### config.mk
export PLATFORM = ihp-sg13g2
export DESIGN_NAME = audio_src_arb
export DESIGN_NICKNAME = d
export VERILOG_FILES = /design/src/rtl/audio_arb_pkg.sv /design/src/rtl/audio_arb_idle_timer.sv /design/src/rtl/audio_src_arb.sv
export SDC_FILE = /design/constraint.sdc
export NUM_CORES = 1
export LEC_CHECK = 0
export ABC_CLOCK_PERIOD_IN_PS = 1700
export BUFFER_PORTS_ARGS = -buffer_cell sg13g2_buf_2
export CORE_UTILIZATION = 38
export CTS_CLUSTER_DIAMETER = 150
export DETAILED_ROUTE_END_ITERATION = 10
export PLACE_DENSITY = 0.77
export SLEW_MARGIN = 20
export SYNTH_ARGS = -nofsm -noshare
export SYNTH_HDL_FRONTEND = slang
export SYNTH_HIERARCHICAL = 1
export SYNTH_SLANG_ARGS = --single-unit
### constraint.sdc
create_clock -name clk -period 1.7 [get_ports clk]
set_input_delay 0.34 -clock clk [delete_from_list [all_inputs] [get_ports clk]]
set_output_delay 0.34 -clock clk [all_outputs]
set_load 0.005 [all_outputs]
### src/rtl/audio_arb_pkg.sv
// -----------------------------------------------------------------------------
// audio_arb_pkg
// Shared types and constants for the two-source audio output arbiter.
//   state_e      : arbiter FSM state. The encoding equals the owner code, so
//                  the registered state can be reported directly as owner.
//   OWNER_*      : owner output encodings.
//   TIMER_W      : idle timer width.
//   GAP_CNT_W    : silent-gap frame counter width.
//   owner_of()   : maps an FSM state onto its owner code.
// -----------------------------------------------------------------------------
package audio_arb_pkg;

  localparam int TIMER_W   = 16;
  localparam int GAP_CNT_W = 8;

  localparam logic [1:0] OWNER_NONE = 2'd0;
  localparam logic [1:0] OWNER_SRC0 = 2'd1;
  localparam logic [1:0] OWNER_SRC1 = 2'd2;
  localparam logic [1:0] OWNER_GAP  = 2'd3;

  typedef enum logic [1:0] {
    S_IDLE = 2'd0,
    S_SRC0 = 2'd1,
    S_SRC1 = 2'd2,
    S_GAP  = 2'd3
  } state_e;

  function automatic logic [1:0] owner_of(input state_e s);
    logic [1:0] o;
    case (s)
      S_IDLE:  o = OWNER_NONE;
      S_SRC0:  o = OWNER_SRC0;
      S_SRC1:  o = OWNER_SRC1;
      S_GAP:   o = OWNER_GAP;
      default: o = OWNER_NONE;
    endcase
    return o;
  endfunction

endpackage

### src/rtl/audio_arb_idle_timer.sv
// -----------------------------------------------------------------------------
// audio_arb_idle_timer
// Clearable 16-bit up-counter measuring how long the current owner has held
// its ready flag low. expired is high in the cycle whose increment would make
// the count reach IDLE_TIMEOUT, so the owner is released on that edge.
// Ports:
//   clk      in   system clock
//   reset    in   synchronous active-high reset
//   clear    in   force the count back to zero on the next edge
//   expired  out  count has reached IDLE_TIMEOUT-1 (terminal count)
// -----------------------------------------------------------------------------
module audio_arb_idle_timer
  import audio_arb_pkg::*;
#(
  parameter int IDLE_TIMEOUT = 1024
) (
  input  logic clk,
  input  logic reset,
  input  logic clear,
  output logic expired
);

  localparam logic [TIMER_W-1:0] TC_VALUE = TIMER_W'(IDLE_TIMEOUT - 1);

  logic [TIMER_W-1:0] count_r;

  // Idle counter: cleared on request, otherwise counts up and holds at max.
  always_ff @(posedge clk) begin
    if (reset) begin
      count_r <= 16'd0;
    end else if (clear) begin
      count_r <= 16'd0;
    end else if (count_r != 16'hFFFF) begin
      count_r <= count_r + 16'd1;
    end else begin
      count_r <= count_r;
    end
  end

  assign expired = (count_r == TC_VALUE);

endmodule

### src/rtl/audio_src_arb.sv
// -----------------------------------------------------------------------------
// audio_src_arb
// Two-source arbiter in front of the audio output block. Ownership is granted
// per stream: src1 (alerts) preempts src0 (main stream), an owner that keeps
// its ready flag low for IDLE_TIMEOUT cycles is released, and every owner
// change inserts GAP_FRAMES silent frames to avoid clicks.
//
// Parameters:
//   IDLE_TIMEOUT  1..65535  idle cycles before an owner loses the path
//   GAP_FRAMES    0..255    zero frames per owner change (0 = no gap)
// Optional build macro:
//   AUDIO_ARB_STATS_EN  adds src0_frames, src1_frames, switch_count outputs
// Ports:
//   clk, reset                         clock, synchronous active-high reset
//   src0_left/right_data, src0_ready   main-stream frame and valid
//   src0_ack                           main-stream frame consumed
//   src1_left/right_data, src1_ready   alert-stream frame and valid
//   src1_ack                           alert-stream frame consumed
//   fifo_left/right_data, fifo_ready   frame presented to the output block
//   fifo_ack                           output block consumed the frame
//   owner                              0 none, 1 src0, 2 src1, 3 gap
//   src0_frames, src1_frames           saturating acked-frame counts (stats)
//   switch_count                       wrapping count of gap entries (stats)
// -----------------------------------------------------------------------------
module audio_src_arb
  import audio_arb_pkg::*;
#(
  parameter int IDLE_TIMEOUT = 1024,
  parameter int GAP_FRAMES   = 4
) (
  input  logic        clk,
  input  logic        reset,
  input  logic [31:0] src0_left_data,
  input  logic [31:0] src0_right_data,
  input  logic        src0_ready,
  output logic        src0_ack,
  input  logic [31:0] src1_left_data,
  input  logic [31:0] src1_right_data,
  input  logic        src1_ready,
  output logic        src1_ack,
  output logic [31:0] fifo_left_data,
  output logic [31:0] fifo_right_data,
  output logic        fifo_ready,
  input  logic        fifo_ack,
  output logic [1:0]  owner
`ifdef AUDIO_ARB_STATS_EN
  ,
  output logic [15:0] src0_frames,
  output logic [15:0] src1_frames,
  output logic [7:0]  switch_count
`endif
);

  localparam logic                 GAP_EN   = (GAP_FRAMES != 0);
  localparam logic [GAP_CNT_W-1:0] GAP_LOAD = GAP_CNT_W'(GAP_FRAMES);

  state_e               state_r;
  state_e               state_next_s;
  logic                 next_src1_r;       // gap target: 1 = src1, 0 = src0
  logic                 next_src1_next_s;
  logic [GAP_CNT_W-1:0] gap_cnt_r;
  logic [GAP_CNT_W-1:0] gap_cnt_next_s;
  logic                 owner_ready_s;
  logic                 in_src_s;
  logic                 timer_clear_s;
  logic                 timer_expired_s;
  logic                 timeout_s;

  // Ready flag of whichever source currently owns the path.
  always_comb begin
    owner_ready_s = 1'b0;
    in_src_s      = 1'b0;
    case (state_r)
      S_SRC0: begin
        owner_ready_s = src0_ready;
        in_src_s      = 1'b1;
      end
      S_SRC1: begin
        owner_ready_s = src1_ready;
        in_src_s      = 1'b1;
      end
      default: begin
        owner_ready_s = 1'b0;
        in_src_s      = 1'b0;
      end
    endcase
  end

  // Timer runs only while an owner is idle in its own state; any state change
  // (including a direct src0->src1 hand-over) starts the new owner from zero.
  assign timer_clear_s = (state_next_s != state_r) || owner_ready_s || !in_src_s;
  assign timeout_s     = timer_expired_s && in_src_s && !owner_ready_s;

  audio_arb_idle_timer #(
    .IDLE_TIMEOUT (IDLE_TIMEOUT)
  ) u_idle_timer (
    .clk     (clk),
    .reset   (reset),
    .clear   (timer_clear_s),
    .expired (timer_expired_s)
  );

  // Next-state, gap target and gap counter logic.
  always_comb begin
    state_next_s     = state_r;
    next_src1_next_s = next_src1_r;
    gap_cnt_next_s   = gap_cnt_r;
    case (state_r)
      S_IDLE: begin
        // Leaving idle never inserts a gap; src1 wins a tie.
        if (src1_ready) begin
          state_next_s = S_SRC1;
        end else if (src0_ready) begin
          state_next_s = S_SRC0;
        end else begin
          state_next_s = S_IDLE;
        end
      end
      S_SRC0: begin
        if (src1_ready) begin
          if (GAP_EN) begin
            state_next_s     = S_GAP;
            next_src1_next_s = 1'b1;
            gap_cnt_next_s   = GAP_LOAD;
          end else begin
            state_next_s = S_SRC1;
          end
        end else if (timeout_s) begin
          // src1 is known idle here, so a timeout simply releases the path.
          state_next_s = S_IDLE;
        end else begin
          state_next_s = S_SRC0;
        end
      end
      S_SRC1: begin
        if (timeout_s) begin
          if (src0_ready) begin
            if (GAP_EN) begin
              state_next_s     = S_GAP;
              next_src1_next_s = 1'b0;
              gap_cnt_next_s   = GAP_LOAD;
            end else begin
              state_next_s = S_SRC0;
            end
          end else begin
            state_next_s = S_IDLE;
          end
        end else begin
          state_next_s = S_SRC1;
        end
      end
      S_GAP: begin
        // An alert arriving during a gap towards src0 takes over the target.
        if (src1_ready) begin
          next_src1_next_s = 1'b1;
        end else begin
          next_src1_next_s = next_src1_r;
        end
        if (fifo_ack) begin
          gap_cnt_next_s = gap_cnt_r - 8'd1;
          if (gap_cnt_r <= 8'd1) begin
            if (next_src1_r || src1_ready) begin
              state_next_s = S_SRC1;
            end else begin
              state_next_s = S_SRC0;
            end
          end else begin
            state_next_s = S_GAP;
          end
        end else begin
          gap_cnt_next_s = gap_cnt_r;
          state_next_s   = S_GAP;
        end
      end
      default: begin
        state_next_s = S_IDLE;
      end
    endcase
  end

  // FSM state, gap target and gap counter registers.
  always_ff @(posedge clk) begin
    if (reset) begin
      state_r     <= S_IDLE;
      next_src1_r <= 1'b0;
      gap_cnt_r   <= 8'd0;
    end else begin
      state_r     <= state_next_s;
      next_src1_r <= next_src1_next_s;
      gap_cnt_r   <= gap_cnt_next_s;
    end
  end

  // Output mux: combinational from the registered state so data and ack pass
  // straight through with zero latency; an ack in a transition cycle belongs
  // to the outgoing owner because the mux follows state_r, not state_next_s.
  always_comb begin
    fifo_left_data  = 32'd0;
    fifo_right_data = 32'd0;
    fifo_ready      = 1'b0;
    src0_ack        = 1'b0;
    src1_ack        = 1'b0;
    case (state_r)
      S_SRC0: begin
        fifo_left_data  = src0_left_data;
        fifo_right_data = src0_right_data;
        fifo_ready      = src0_ready;
        src0_ack        = fifo_ack;
      end
      S_SRC1: begin
        fifo_left_data  = src1_left_data;
        fifo_right_data = src1_right_data;
        fifo_ready      = src1_ready;
        src1_ack        = fifo_ack;
      end
      S_GAP: begin
        fifo_ready = 1'b1;
      end
      default: begin
        fifo_ready = 1'b0;
      end
    endcase
  end

  assign owner = owner_of(state_r);

`ifdef AUDIO_ARB_STATS_EN
  logic [15:0] src0_frames_r;
  logic [15:0] src1_frames_r;
  logic [7:0]  switch_count_r;

  // Per-source acked-frame counters (saturating) and gap-entry counter.
  always_ff @(posedge clk) begin
    if (reset) begin
      src0_frames_r  <= 16'd0;
      src1_frames_r  <= 16'd0;
      switch_count_r <= 8'd0;
    end else begin
      if (src0_ack && (src0_frames_r != 16'hFFFF)) begin
        src0_frames_r <= src0_frames_r + 16'd1;
      end else begin
        src0_frames_r <= src0_frames_r;
      end
      if (src1_ack && (src1_frames_r != 16'hFFFF)) begin
        src1_frames_r <= src1_frames_r + 16'd1;
      end else begin
        src1_frames_r <= src1_frames_r;
      end
      if ((state_next_s == S_GAP) && (state_r != S_GAP)) begin
        switch_count_r <= switch_count_r + 8'd1;
      end else begin
        switch_count_r <= switch_count_r;
      end
    end
  end

  assign src0_frames  = src0_frames_r;
  assign src1_frames  = src1_frames_r;
  assign switch_count = switch_count_r;
`endif

endmodule

==> results of run 1 <==
worst reg2reg max path, stage by stage, from the launching register on:
cell and delay, ns:
dfrbpq_1 0.22, nand4_1 0.17, or3_2 0.23, nor4_2 0.17
nor2b_2 0.16, a221oi_1 0.08, buf_4 0.12, or4_1 0.21
a21oi_2 0.07
placed cells by master (no fill, tap or decap), types with 3 or more instances in the layout:
| cell | n |
|---|---|
| a21oi_1 | 22 |
| a22oi_1 | 65 |
| and2_1 | 8 |
| buf_1 | 34 |
| buf_2 | 207 |
| buf_4 | 6 |
| dfrbpq_1 | 27 |
| inv_1 | 70 |
| nand2_1 | 11 |
| nand2b_1 | 6 |
| nand3_1 | 8 |
| nand3b_1 | 5 |
| nand4_1 | 5 |
| nor2_1 | 17 |
| nor2b_1 | 8 |
| nor3_1 | 16 |
| nor4_2 | 4 |
| o21ai_1 | 19 |
| or2_1 | 3 |
| or3_1 | 3 |
| or4_1 | 3 |
| tiehi | 27 |
synthesized netlist by cell type, types with 5 or more instances:
cell	instances
a21oi_1	22
a22oi_1	65
and2_1	8
buf_1	9
buf_2	8
dfrbpq_1	27
inv_1	69
nand2_1	11
nand2b_1	6
nand3_1	8
nand3b_1	5
nand4_1	5
nor2_1	17
nor2b_1	8
nor3_1	16
o21ai_1	19
power by group:
| part | internal (mW) | switching [mW] |
|---|---|---|
| logic | 0.220 | 0.211 |
| registers | 0.869 | 0.00800 |
| clock network | 0.111 | 0.128 |
final timing paths:
kind                      startpoint                      end  depth (start not counted)
max                       state_r[1]       fifo_left_data[30]                          7
min          u_idle_timer/count_r[8]  u_idle_timer/count_r[8]                          2
max reg2reg  u_idle_timer/count_r[4]             gap_cnt_r[2]                          8
min reg2reg  u_idle_timer/count_r[8]  u_idle_timer/count_r[8]                          2
through the flow:
step | power (mW) | setup slack, ns | cell area, um^2
after floorplan | 1.07 | 0.0304 | 4360
after global placement | 1.30 | 0.0691 | 6210
after detailed placement | 1.31 | 0.0542 | 6220
after CTS | 1.55 | 0.0143 | 6300
after global routing | 1.62 | 0.0151 | 6350
final | 1.55 | 0.118 | 6350
sequential cells by signal, summed over array words and instances, names as in the netlist:
name / count
u_idle_timer/count_r: 16
state_r: 2
next_src1_r: 1
gap_cnt_r: 8
layout make-up:
| cell class | count | area (um^2) |
|---|---|---|
| multi-input cells | 218 | 2230 |
| fillers | 613 | 4280 |
| clock buffers | 5 | 72.6 |
| flip-flops and latches | 27 | 1320 |
| clock inverters | 1 | 5.44 |
| repair buffers | 242 | 2140 |
| inverters | 70 | 383 |
| tie cells | 27 | 196 |
logic make-up (layout without fill, tap and decap cells):
family,count (synthesis),in the layout,synth area share
AOI/OAI and AO/OA,110,110,0.272
buffers and inverters,92,318,0.149
DFF,27,27,0.317
muxes,2,2,0.00913
other,2,27,0.00348
and+or+nand+nor,106,106,0.250
layer usage:
metal	global-route usage	up-vias	wire length [um]
Metal5	0	-	0
Metal4	0.00453	0	735
Metal3	0.153	100	6260
Metal2	0.288	1566	8890
Metal1	-	1677	-
what timing repair did:
action                     in CTS  in global routing
setup endpoints to repair       0                 20
gates resized for setup         0                  2
setup buffers                   0                  4
==> results.toml, run 1 <==
[outcome]
run_status = "completed"

[power]
leakage_nw = 301
irDropWorstVdd_v = 0.00258
power_density_mw_per_mm2 = 244

[global_routing]
grtUsageTotal = 0.107
grt_pass1_vias = 3244
grt_pass1_wl_mm = 23.3
overflow = 0
antenna_found_initial = 0
grt_max_degree = 9

[placed_design]
hpwl_mm = 14.0
place_congestion = 0.684
port_buffers = 201
placedCellCount = 580

[worst_setup_path]
cp.arrival_ns = 1.24
cpMaxStageDelayCell = "dfrbpq_1"
path_max_fanout = 8
path_cells = "inv_2 -> nor2_2 -> buf_1 -> buf_1 -> a22oi_1 -> inv_1 -> buf_2"
critPathLaunchType = "register"
slowest_delay_ns = 0.23
end_kind = "primary output"
path_buf_inv = 5
crit_top_cell = "buf_1"
worstSetupPathType = "register to primary output"
required_ns = 1.36
crit_family = "buffers and inverters"
rrSetupSlack_ns = 0.14

[sta]
period_share = 0.931
setup_violations = 0
slew_headroom = 0.879
fin_skew_ns = 0.00370
timing.fmax_mhz = 632
hold_viol = 0
worst_slew_pin_slew_ns = 0.302
report.final.slew_viol_count = 0
period_needed_ns = 1.58
drv_fanout = 0
fin_setup_tns_ns = 0
finalHoldWorstSlack_ns = 0.308
rsz0062_at_grt = "false"

[route]
first_pass_iters = 4
vias = 3343
drt_wl_total_mm = 15.9
via_per_inst = 5.67
first_iter_violations = 152
drtAntennaViolNets = 0
drt-wirelength-per-cell_um = 26.9
drc = 0

[synth]
synth_cell_types = 35
ys_seq_elements = 27
synth_ff_type = "dfrbpq_1"
yosys_warnings = 4
synth_top_cell_by_area = "dfrbpq_1"
yosysSeqAreaShare = 0.317
synthDominantCellAreaShare = 0.317
synth.area.top_cells = "dfrbpq_1, a22oi_1, inv_1"
syn_area_mm2 = 0.00417
syn_inst = 339
syn_avg_cell_area_um2 = 12.3

[clocking]
cts_made_buffers = 5
cts.sinks = 27
cts-root-buf = "buf_4"
clk_latency_ns = 0.19
post_cts_hold_buffer_count = 0
clock_path_buffers = 2
cts_tree = "done"
cts_max_level = 2
clk_pin_slew_ns = 0.05

[floorplan]
core_mm2 = 0.0106
taps = 0
die_w_um = 140
die_height_um = 140
start_util = 0.393
std_cell_rows = 27
io_pins = 202
die_area_mm2 = 0.0195

[layout]
final_util = 0.597
syn2layout_area_growth_pct = 52.0
drive_gt1_frac = 0.383
layout.cells.non_filler = 590
diodes = 0
final_nets = 724

[hold_path]
hold_path_class = "register to register"

[flow_run]
max_cap_violations = 0
Note: power is estimated with default switching activity, not from simulation.
==> run 2: changes to the inputs <==
--- a/config.mk
+++ b/config.mk
@@ -10,9 +10,8 @@
 export CORE_UTILIZATION = 38
 export CTS_CLUSTER_DIAMETER = 150
 export DETAILED_ROUTE_END_ITERATION = 10
-export PLACE_DENSITY = 0.77
+export PLACE_DENSITY = 0.79
 export SLEW_MARGIN = 20
 export SYNTH_ARGS = -nofsm -noshare
 export SYNTH_HDL_FRONTEND = slang
-export SYNTH_HIERARCHICAL = 1
 export SYNTH_SLANG_ARGS = --single-unit
==> run 2 against run 1 <==
- count of clock-buffer cells in the layout unchanged
- clock power rose by 5%
- first-iteration DRC count is 41% higher
- fmax rose by 1.3%
- combinational power fell by 4.6%
- core utilization grew 1.5 points
- sequential share of layout area increased by 0.88 points
- register-to-register slack better by 0.20 ns
- clock skew is essentially flat
- total power barely moved
- synthesized cell count is 5.9% lower
- setup slack better by 0.020 ns
- critical path type unchanged
- critical endpoint is now fifo_right_data[19]
- highest routed layer is now Metal5
==> results.toml, run 2 <==
[outcome]
run_status = "completed"

[sta]
report.final.slew_viol_count = 0
fin_skew_ns = 0.00370
rsz0062_at_grt = "false"
setup_violations = 0
slew_headroom = 0.884
worst_slew_pin_slew_ns = 0.290
hold_viol = 0
period_share = 0.919
timing.fmax_mhz = 640
period_needed_ns = 1.56
finalHoldWorstSlack_ns = 0.313
drv_fanout = 0
fin_setup_tns_ns = 0

[synth]
syn_inst = 319
synth_top_cell_by_area = "dfrbpq_1"
synth_ff_type = "dfrbpq_1"
yosys-top-cells-count = "inv_1, a22oi_1, dfrbpq_1"
synth_simple_gate_area_frac = 0.229
synth_comb_area_leader = "compound AO/OA/AOI/OAI gates"
yosys_warnings = 1
synth_xor_area_frac = 0.0368
syn_avg_cell_area_um2 = 12.4
muxShareOfSynthArea = 0.00460
syn_area_mm2 = 0.00395
synth_compound_area_frac = 0.247
yosysMostFrequentCell = "inv_1"
ys_seq_elements = 27
synth.area.top_cells = "dfrbpq_1, a22oi_1, inv_1"
synthDominantCellAreaShare = 0.335
synth_cell_types = 34
yosysSeqAreaShare = 0.335

[worst_setup_path]
path_cells = "nor2b_1 -> buf_2 -> buf_1 -> a22oi_1 -> inv_1 -> buf_2"
cpMaxStageDelayCell = "dfrbpq_1"
crit_family = "buffers and inverters"
r2r-end = "u_idle_timer.count_r[3]"
cp.arrival_ns = 1.22
slowest_delay_ns = 0.26
required_ns = 1.36
path_max_fanout = 8
crit_end = "fifo_right_data[19]"
rrSetupSlack_ns = 0.34
r2r_cells = 6
regToRegStartpoint = "u_idle_timer.count_r[2]"
critPathLaunchType = "register"
setup.worst_path.start = "state_r[1]"
end_kind = "primary output"
crit_top_cell = "buf_2"
worstSetupPathType = "register to primary output"
path_buf_inv = 4
path_depth = 6

[clocking]
postCtsSetupRepairBufs = 0
cts_made_buffers = 5
clk_pin_slew_ns = 0.05
cts.sinks = 27
cts_tree = "done"
cts-root-buf = "buf_4"
cts-resized-gates = 0
cts_max_level = 2
post_cts_hold_buffer_count = 0
clock_path_buffers = 2
clk_latency_ns = 0.20

[layout]
reg.largest.list = "u_idle_timer.count_r (16), gap_cnt_r (8), state_r (2)"
syn2layout_area_growth_pct = 54.2
drive_gt1_frac = 0.385
most-common-layout-cells = "buf_2, inv_1, a22oi_1"
diodes = 0
largest_reg_flops = 16
final_nets = 697
final_common_cell = "buf_2"
top_register = "u_idle_timer.count_r"

[floorplan]
die_w_um = 137
std_cell_rows = 26
taps = 0
die_height_um = 137
io_pins = 202
core_mm2 = 0.00995
start_util = 0.397
die_area_mm2 = 0.0188

[route]
drc = 0
vias = 3036
first_iter_violations = 215
via_per_inst = 5.39
drt-wirelength-per-cell_um = 26.0
first_pass_iters = 4
drtAntennaViolNets = 0
drt_wl_total_mm = 14.7

[power]
p_int_mw = 1.20
irDropWorstVdd_v = 0.00345
p_clk_frac = 0.162
pwr-share-comb = 0.265
leakage_nw = 268
swShare = 0.224
p_switching_uw = 347
power_density_mw_per_mm2 = 254
power_frac_seq = 0.573

[global_routing]
grt_pass1_wl_mm = 21.3
overflow = 0
antenna_found_initial = 0
grtUsageTotal = 0.100
grt_pass1_vias = 2881
grt_max_degree = 9

[flow_run]
max_cap_violations = 0

[placed_design]
hpwl_mm = 13.1
place_congestion = 0.679
port_buffers = 201

[hold_path]
hold_path_class = "input port to register"
## run 2: changes by cell type after synthesis, sizes merged, moves of 4 or more
cell	previous run	this run
a21oi	24	18
xor2	0	5
o21ai	19	7
nand2	11	7
nor2	19	25
xnor2	0	5
nor3	17	12
nand2b	6	2
nor4	5	12
nand3b	5	1
## run 2: layer usage
metal / GRT usage / wire (um) / vias up
Metal1: - / - / 1582
Metal2: 0.250 / 7660 / 1370
Metal3: 0.161 / 6490 / 82
Metal5: 0 / 29 / -
Metal4: 0.00147 / 472 / 2
## run 2: area by class of cell
class                   count  area, um^2
tie cells                  27         196
clock inverters             1        5.44
flip-flops and latches     27        1320
clock buffers               5        72.6
repair buffers            231        2050
multi-input cells         199        2050
inverters                  73         397
fillers                   583        3860
## run 2: power by group through the flow
stage / sequential, mW / combinational, mW / clock [mW]
floorplan: 0.896 / 0.164 / 0
global placement: 0.899 / 0.398 / 0
detailed placement: 0.900 / 0.407 / 0
CTS: 0.886 / 0.408 / 0.259
global route: 0.888 / 0.449 / 0.278
finish: 0.887 / 0.411 / 0.250
## run 2: worst register-to-register path, stage delays in order, from the launching register on
cell      delay, ns
dfrbpq_1       0.22
nand4_1        0.27
nor4_2         0.22
nand2_2        0.14
a21oi_2        0.11
buf_1          0.18
nor3_1         0.08
## run 2: cell families (layout without fill, tap and decap cells)
group	after synthesis	in the layout
DFF	27	27
other	1	27
buffers and inverters	92	310
and+or+nand+nor	95	95
muxes	1	1
xor gates and xnor gates	10	10
AOI/OAI and AO/OA	93	93
## run 2: worst min path at each step
stage / from / to / slack, ns / depth (start not counted)
CTS: reset / state_r[0] / 0.31 / 2
floorplan: u_idle_timer.count_r[3] / u_idle_timer.count_r[3] / 0.28 / 2
global route: reset / state_r[0] / 0.30 / 2
detailed placement: u_idle_timer.count_r[3] / u_idle_timer.count_r[3] / 0.30 / 2
finish: reset / state_r[0] / 0.31 / 2
global placement: u_idle_timer.count_r[3] / u_idle_timer.count_r[3] / 0.30 / 2
## run 2: stage by stage
stage	cells	setup slack [ns]	util	instance area, um^2	power (mW)
after floorplan	345	0.522	-	4140	1.06
after global routing	563	0.0173	0.612	6090	1.61
after detailed placement	557	0.310	0.604	6010	1.31
after CTS	563	0.0742	0.611	6090	1.55
after global placement	557	0.345	0.604	6010	1.30
final	563	0.138	0.612	6090	1.55
==> run 3: changes to the inputs <==
--- a/config.mk
+++ b/config.mk
@@ -11,6 +11,7 @@
 export CTS_CLUSTER_DIAMETER = 150
 export DETAILED_ROUTE_END_ITERATION = 10
 export PLACE_DENSITY = 0.79
+export RECOVER_POWER = 50
 export SLEW_MARGIN = 20
 export SYNTH_ARGS = -nofsm -noshare
 export SYNTH_HDL_FRONTEND = slang
==> run 3 against run 2 <==
- non-clock buffer count unchanged
- worst hold slack about the same
- sequential power about the same
- global-route usage unchanged
- via count about the same
- first-iteration DRC count down 12%
- critical path type unchanged
- cell area down 0.89%
==> results.toml, run 3 (synthesis gave the netlist of run 2 again) <==
[outcome]
run_status = "completed"

[global_routing]
grt_pass1_vias = 2881
overflow = 0
antenna_found_initial = 0
grt_busiest_layer = "Metal2"
grt_pass1_wl_mm = 21.3
grtUsageTotal = 0.100
grt_use_metal2 = 0.250
metal3_usage = 0.161
grt_max_degree = 9
grt_use_metal4 = 0.00147

[layout]
diodes = 0
drive_gt1_frac = 0.346
final_util = 0.606
final_common_cell = "buf_2"
most-common-layout-cells = "buf_2, inv_1, a22oi_1, buf_1"
largest_reg_flops = 16
reg.largest.list = "u_idle_timer.count_r (16), gap_cnt_r (8), state_r (2)"
top_register = "u_idle_timer.count_r"
layout.cells.non_filler = 563
nFillCells = 597
final_nets = 697
syn2layout_area_growth_pct = 52.8

[clocking]
cts_max_level = 2
clock_path_buffers = 2
cts_made_buffers = 5
post_cts_hold_buffer_count = 0
cts_tree = "done"
cts-root-buf = "buf_4"
clk_latency_ns = 0.20
clk_pin_slew_ns = 0.05
cts.sinks = 27

[power]
irDropWorstVdd_v = 0.00353
leakage_nw = 268
power_density_mw_per_mm2 = 255

[route]
drt_wl_total_mm = 14.6
drtAntennaViolNets = 0
drt-wirelength-per-cell_um = 25.9
via_per_inst = 5.40
first_iter_violations = 189
vias = 3039
drc = 0
first_pass_iters = 4

[floorplan]
die_area_mm2 = 0.0188
std_cell_rows = 26
core_mm2 = 0.00995
taps = 0
io_pins = 202
start_util = 0.397
die_height_um = 137
die_w_um = 137

[placed_design]
hpwl_mm = 13.1
port_buffers = 201
placedCellCount = 557
place_congestion = 0.679

[worst_setup_path]
critPathLaunchType = "register"
regToRegStartpoint = "u_idle_timer.count_r[2]"
setup.worst_path.start = "state_r[0]"
cpMaxStageDelayCell = "dfrbpq_1"
path_max_fanout = 8
path_buf_inv = 5
worstSetupPathType = "register to primary output"
rrSetupSlack_ns = 0.20
path_cells = "inv_1 -> nor2_2 -> buf_1 -> buf_1 -> a22oi_1 -> inv_1 -> buf_2"
end_kind = "primary output"
slowest_delay_ns = 0.23
cp.arrival_ns = 1.24
crit_family = "buffers and inverters"
required_ns = 1.36

[sta]
timing.fmax_mhz = 632
hold_viol = 0
drv_fanout = 0
period_share = 0.930
worst_slew_pin_slew_ns = 0.290
setup_violations = 0
fin_setup_tns_ns = 0
slew_headroom = 0.884
report.final.slew_viol_count = 0
period_needed_ns = 1.58
fin_skew_ns = 0.00330
rsz0062_at_grt = "false"

[hold_path]
hold_path.startpoint = "reset"
hold_path_class = "input port to register"

[flow_run]
max_cap_violations = 0
-- run 3: cell types whose count changed in the layout (fill, tap and decap cells not counted) --
cell     previous run  this run
nand2_1             6         7
a21oi_2             1         0
buf_2             204       185
nor4_2              3         2
buf_1              27        46
a21oi_1            17        18
nor4_1              9        10
nand2_2             1         0
-- run 3: final timing paths --
path,end,cells past startpoint
min,state_r[0],2
min reg2reg,u_idle_timer.count_r[3],2
max,fifo_right_data[19],7
max reg2reg,u_idle_timer.count_r[3],6
-- run 3: where the power goes --
group	total, mW	internal, mW	switching [mW]
registers	0.887	0.876	0.0107
logic	0.402	0.207	0.196
clock network	0.248	0.111	0.137
-- run 3: area by class of cell --
| cell class | count | area [um^2] | area share |
|---|---|---|---|
| multi-input cells | 199 | 2030 | 0.336 |
| repair buffers | 231 | 2010 | 0.333 |
| flip-flops and latches | 27 | 1320 | 0.219 |
| inverters | 73 | 397 | 0.0658 |
| tie cells | 27 | 196 | 0.0325 |
| clock buffers | 5 | 72.6 | 0.0120 |
| clock inverters | 1 | 5.44 | 0.000902 |
-- run 3: repair_timing --
item	CTS	global route
setup buffers	0	0
setup endpoints to repair	0	20
resized for setup	0	2
-- run 3: metrics by stage --
step	total power [mW]	instance area, um^2	worst slack [ns]	hold slack, ns
finish	1.54	6040	0.119	0.313
CTS	1.55	6090	0.0742	0.305
global route	1.61	6040	0.0138	0.303
floorplan	1.06	4140	0.522	0.279
detailed placement	1.31	6010	0.310	0.301
global placement	1.30	6010	0.345	0.296
-- run 3: routing by layer --
| metal | vias up | wire, um |
|---|---|---|
| Metal1 | 1582 | - |
| Metal2 | 1360 | 7540 |
| Metal3 | 95 | 6450 |
| Metal4 | 2 | 550 |
| Metal5 | - | 29 |
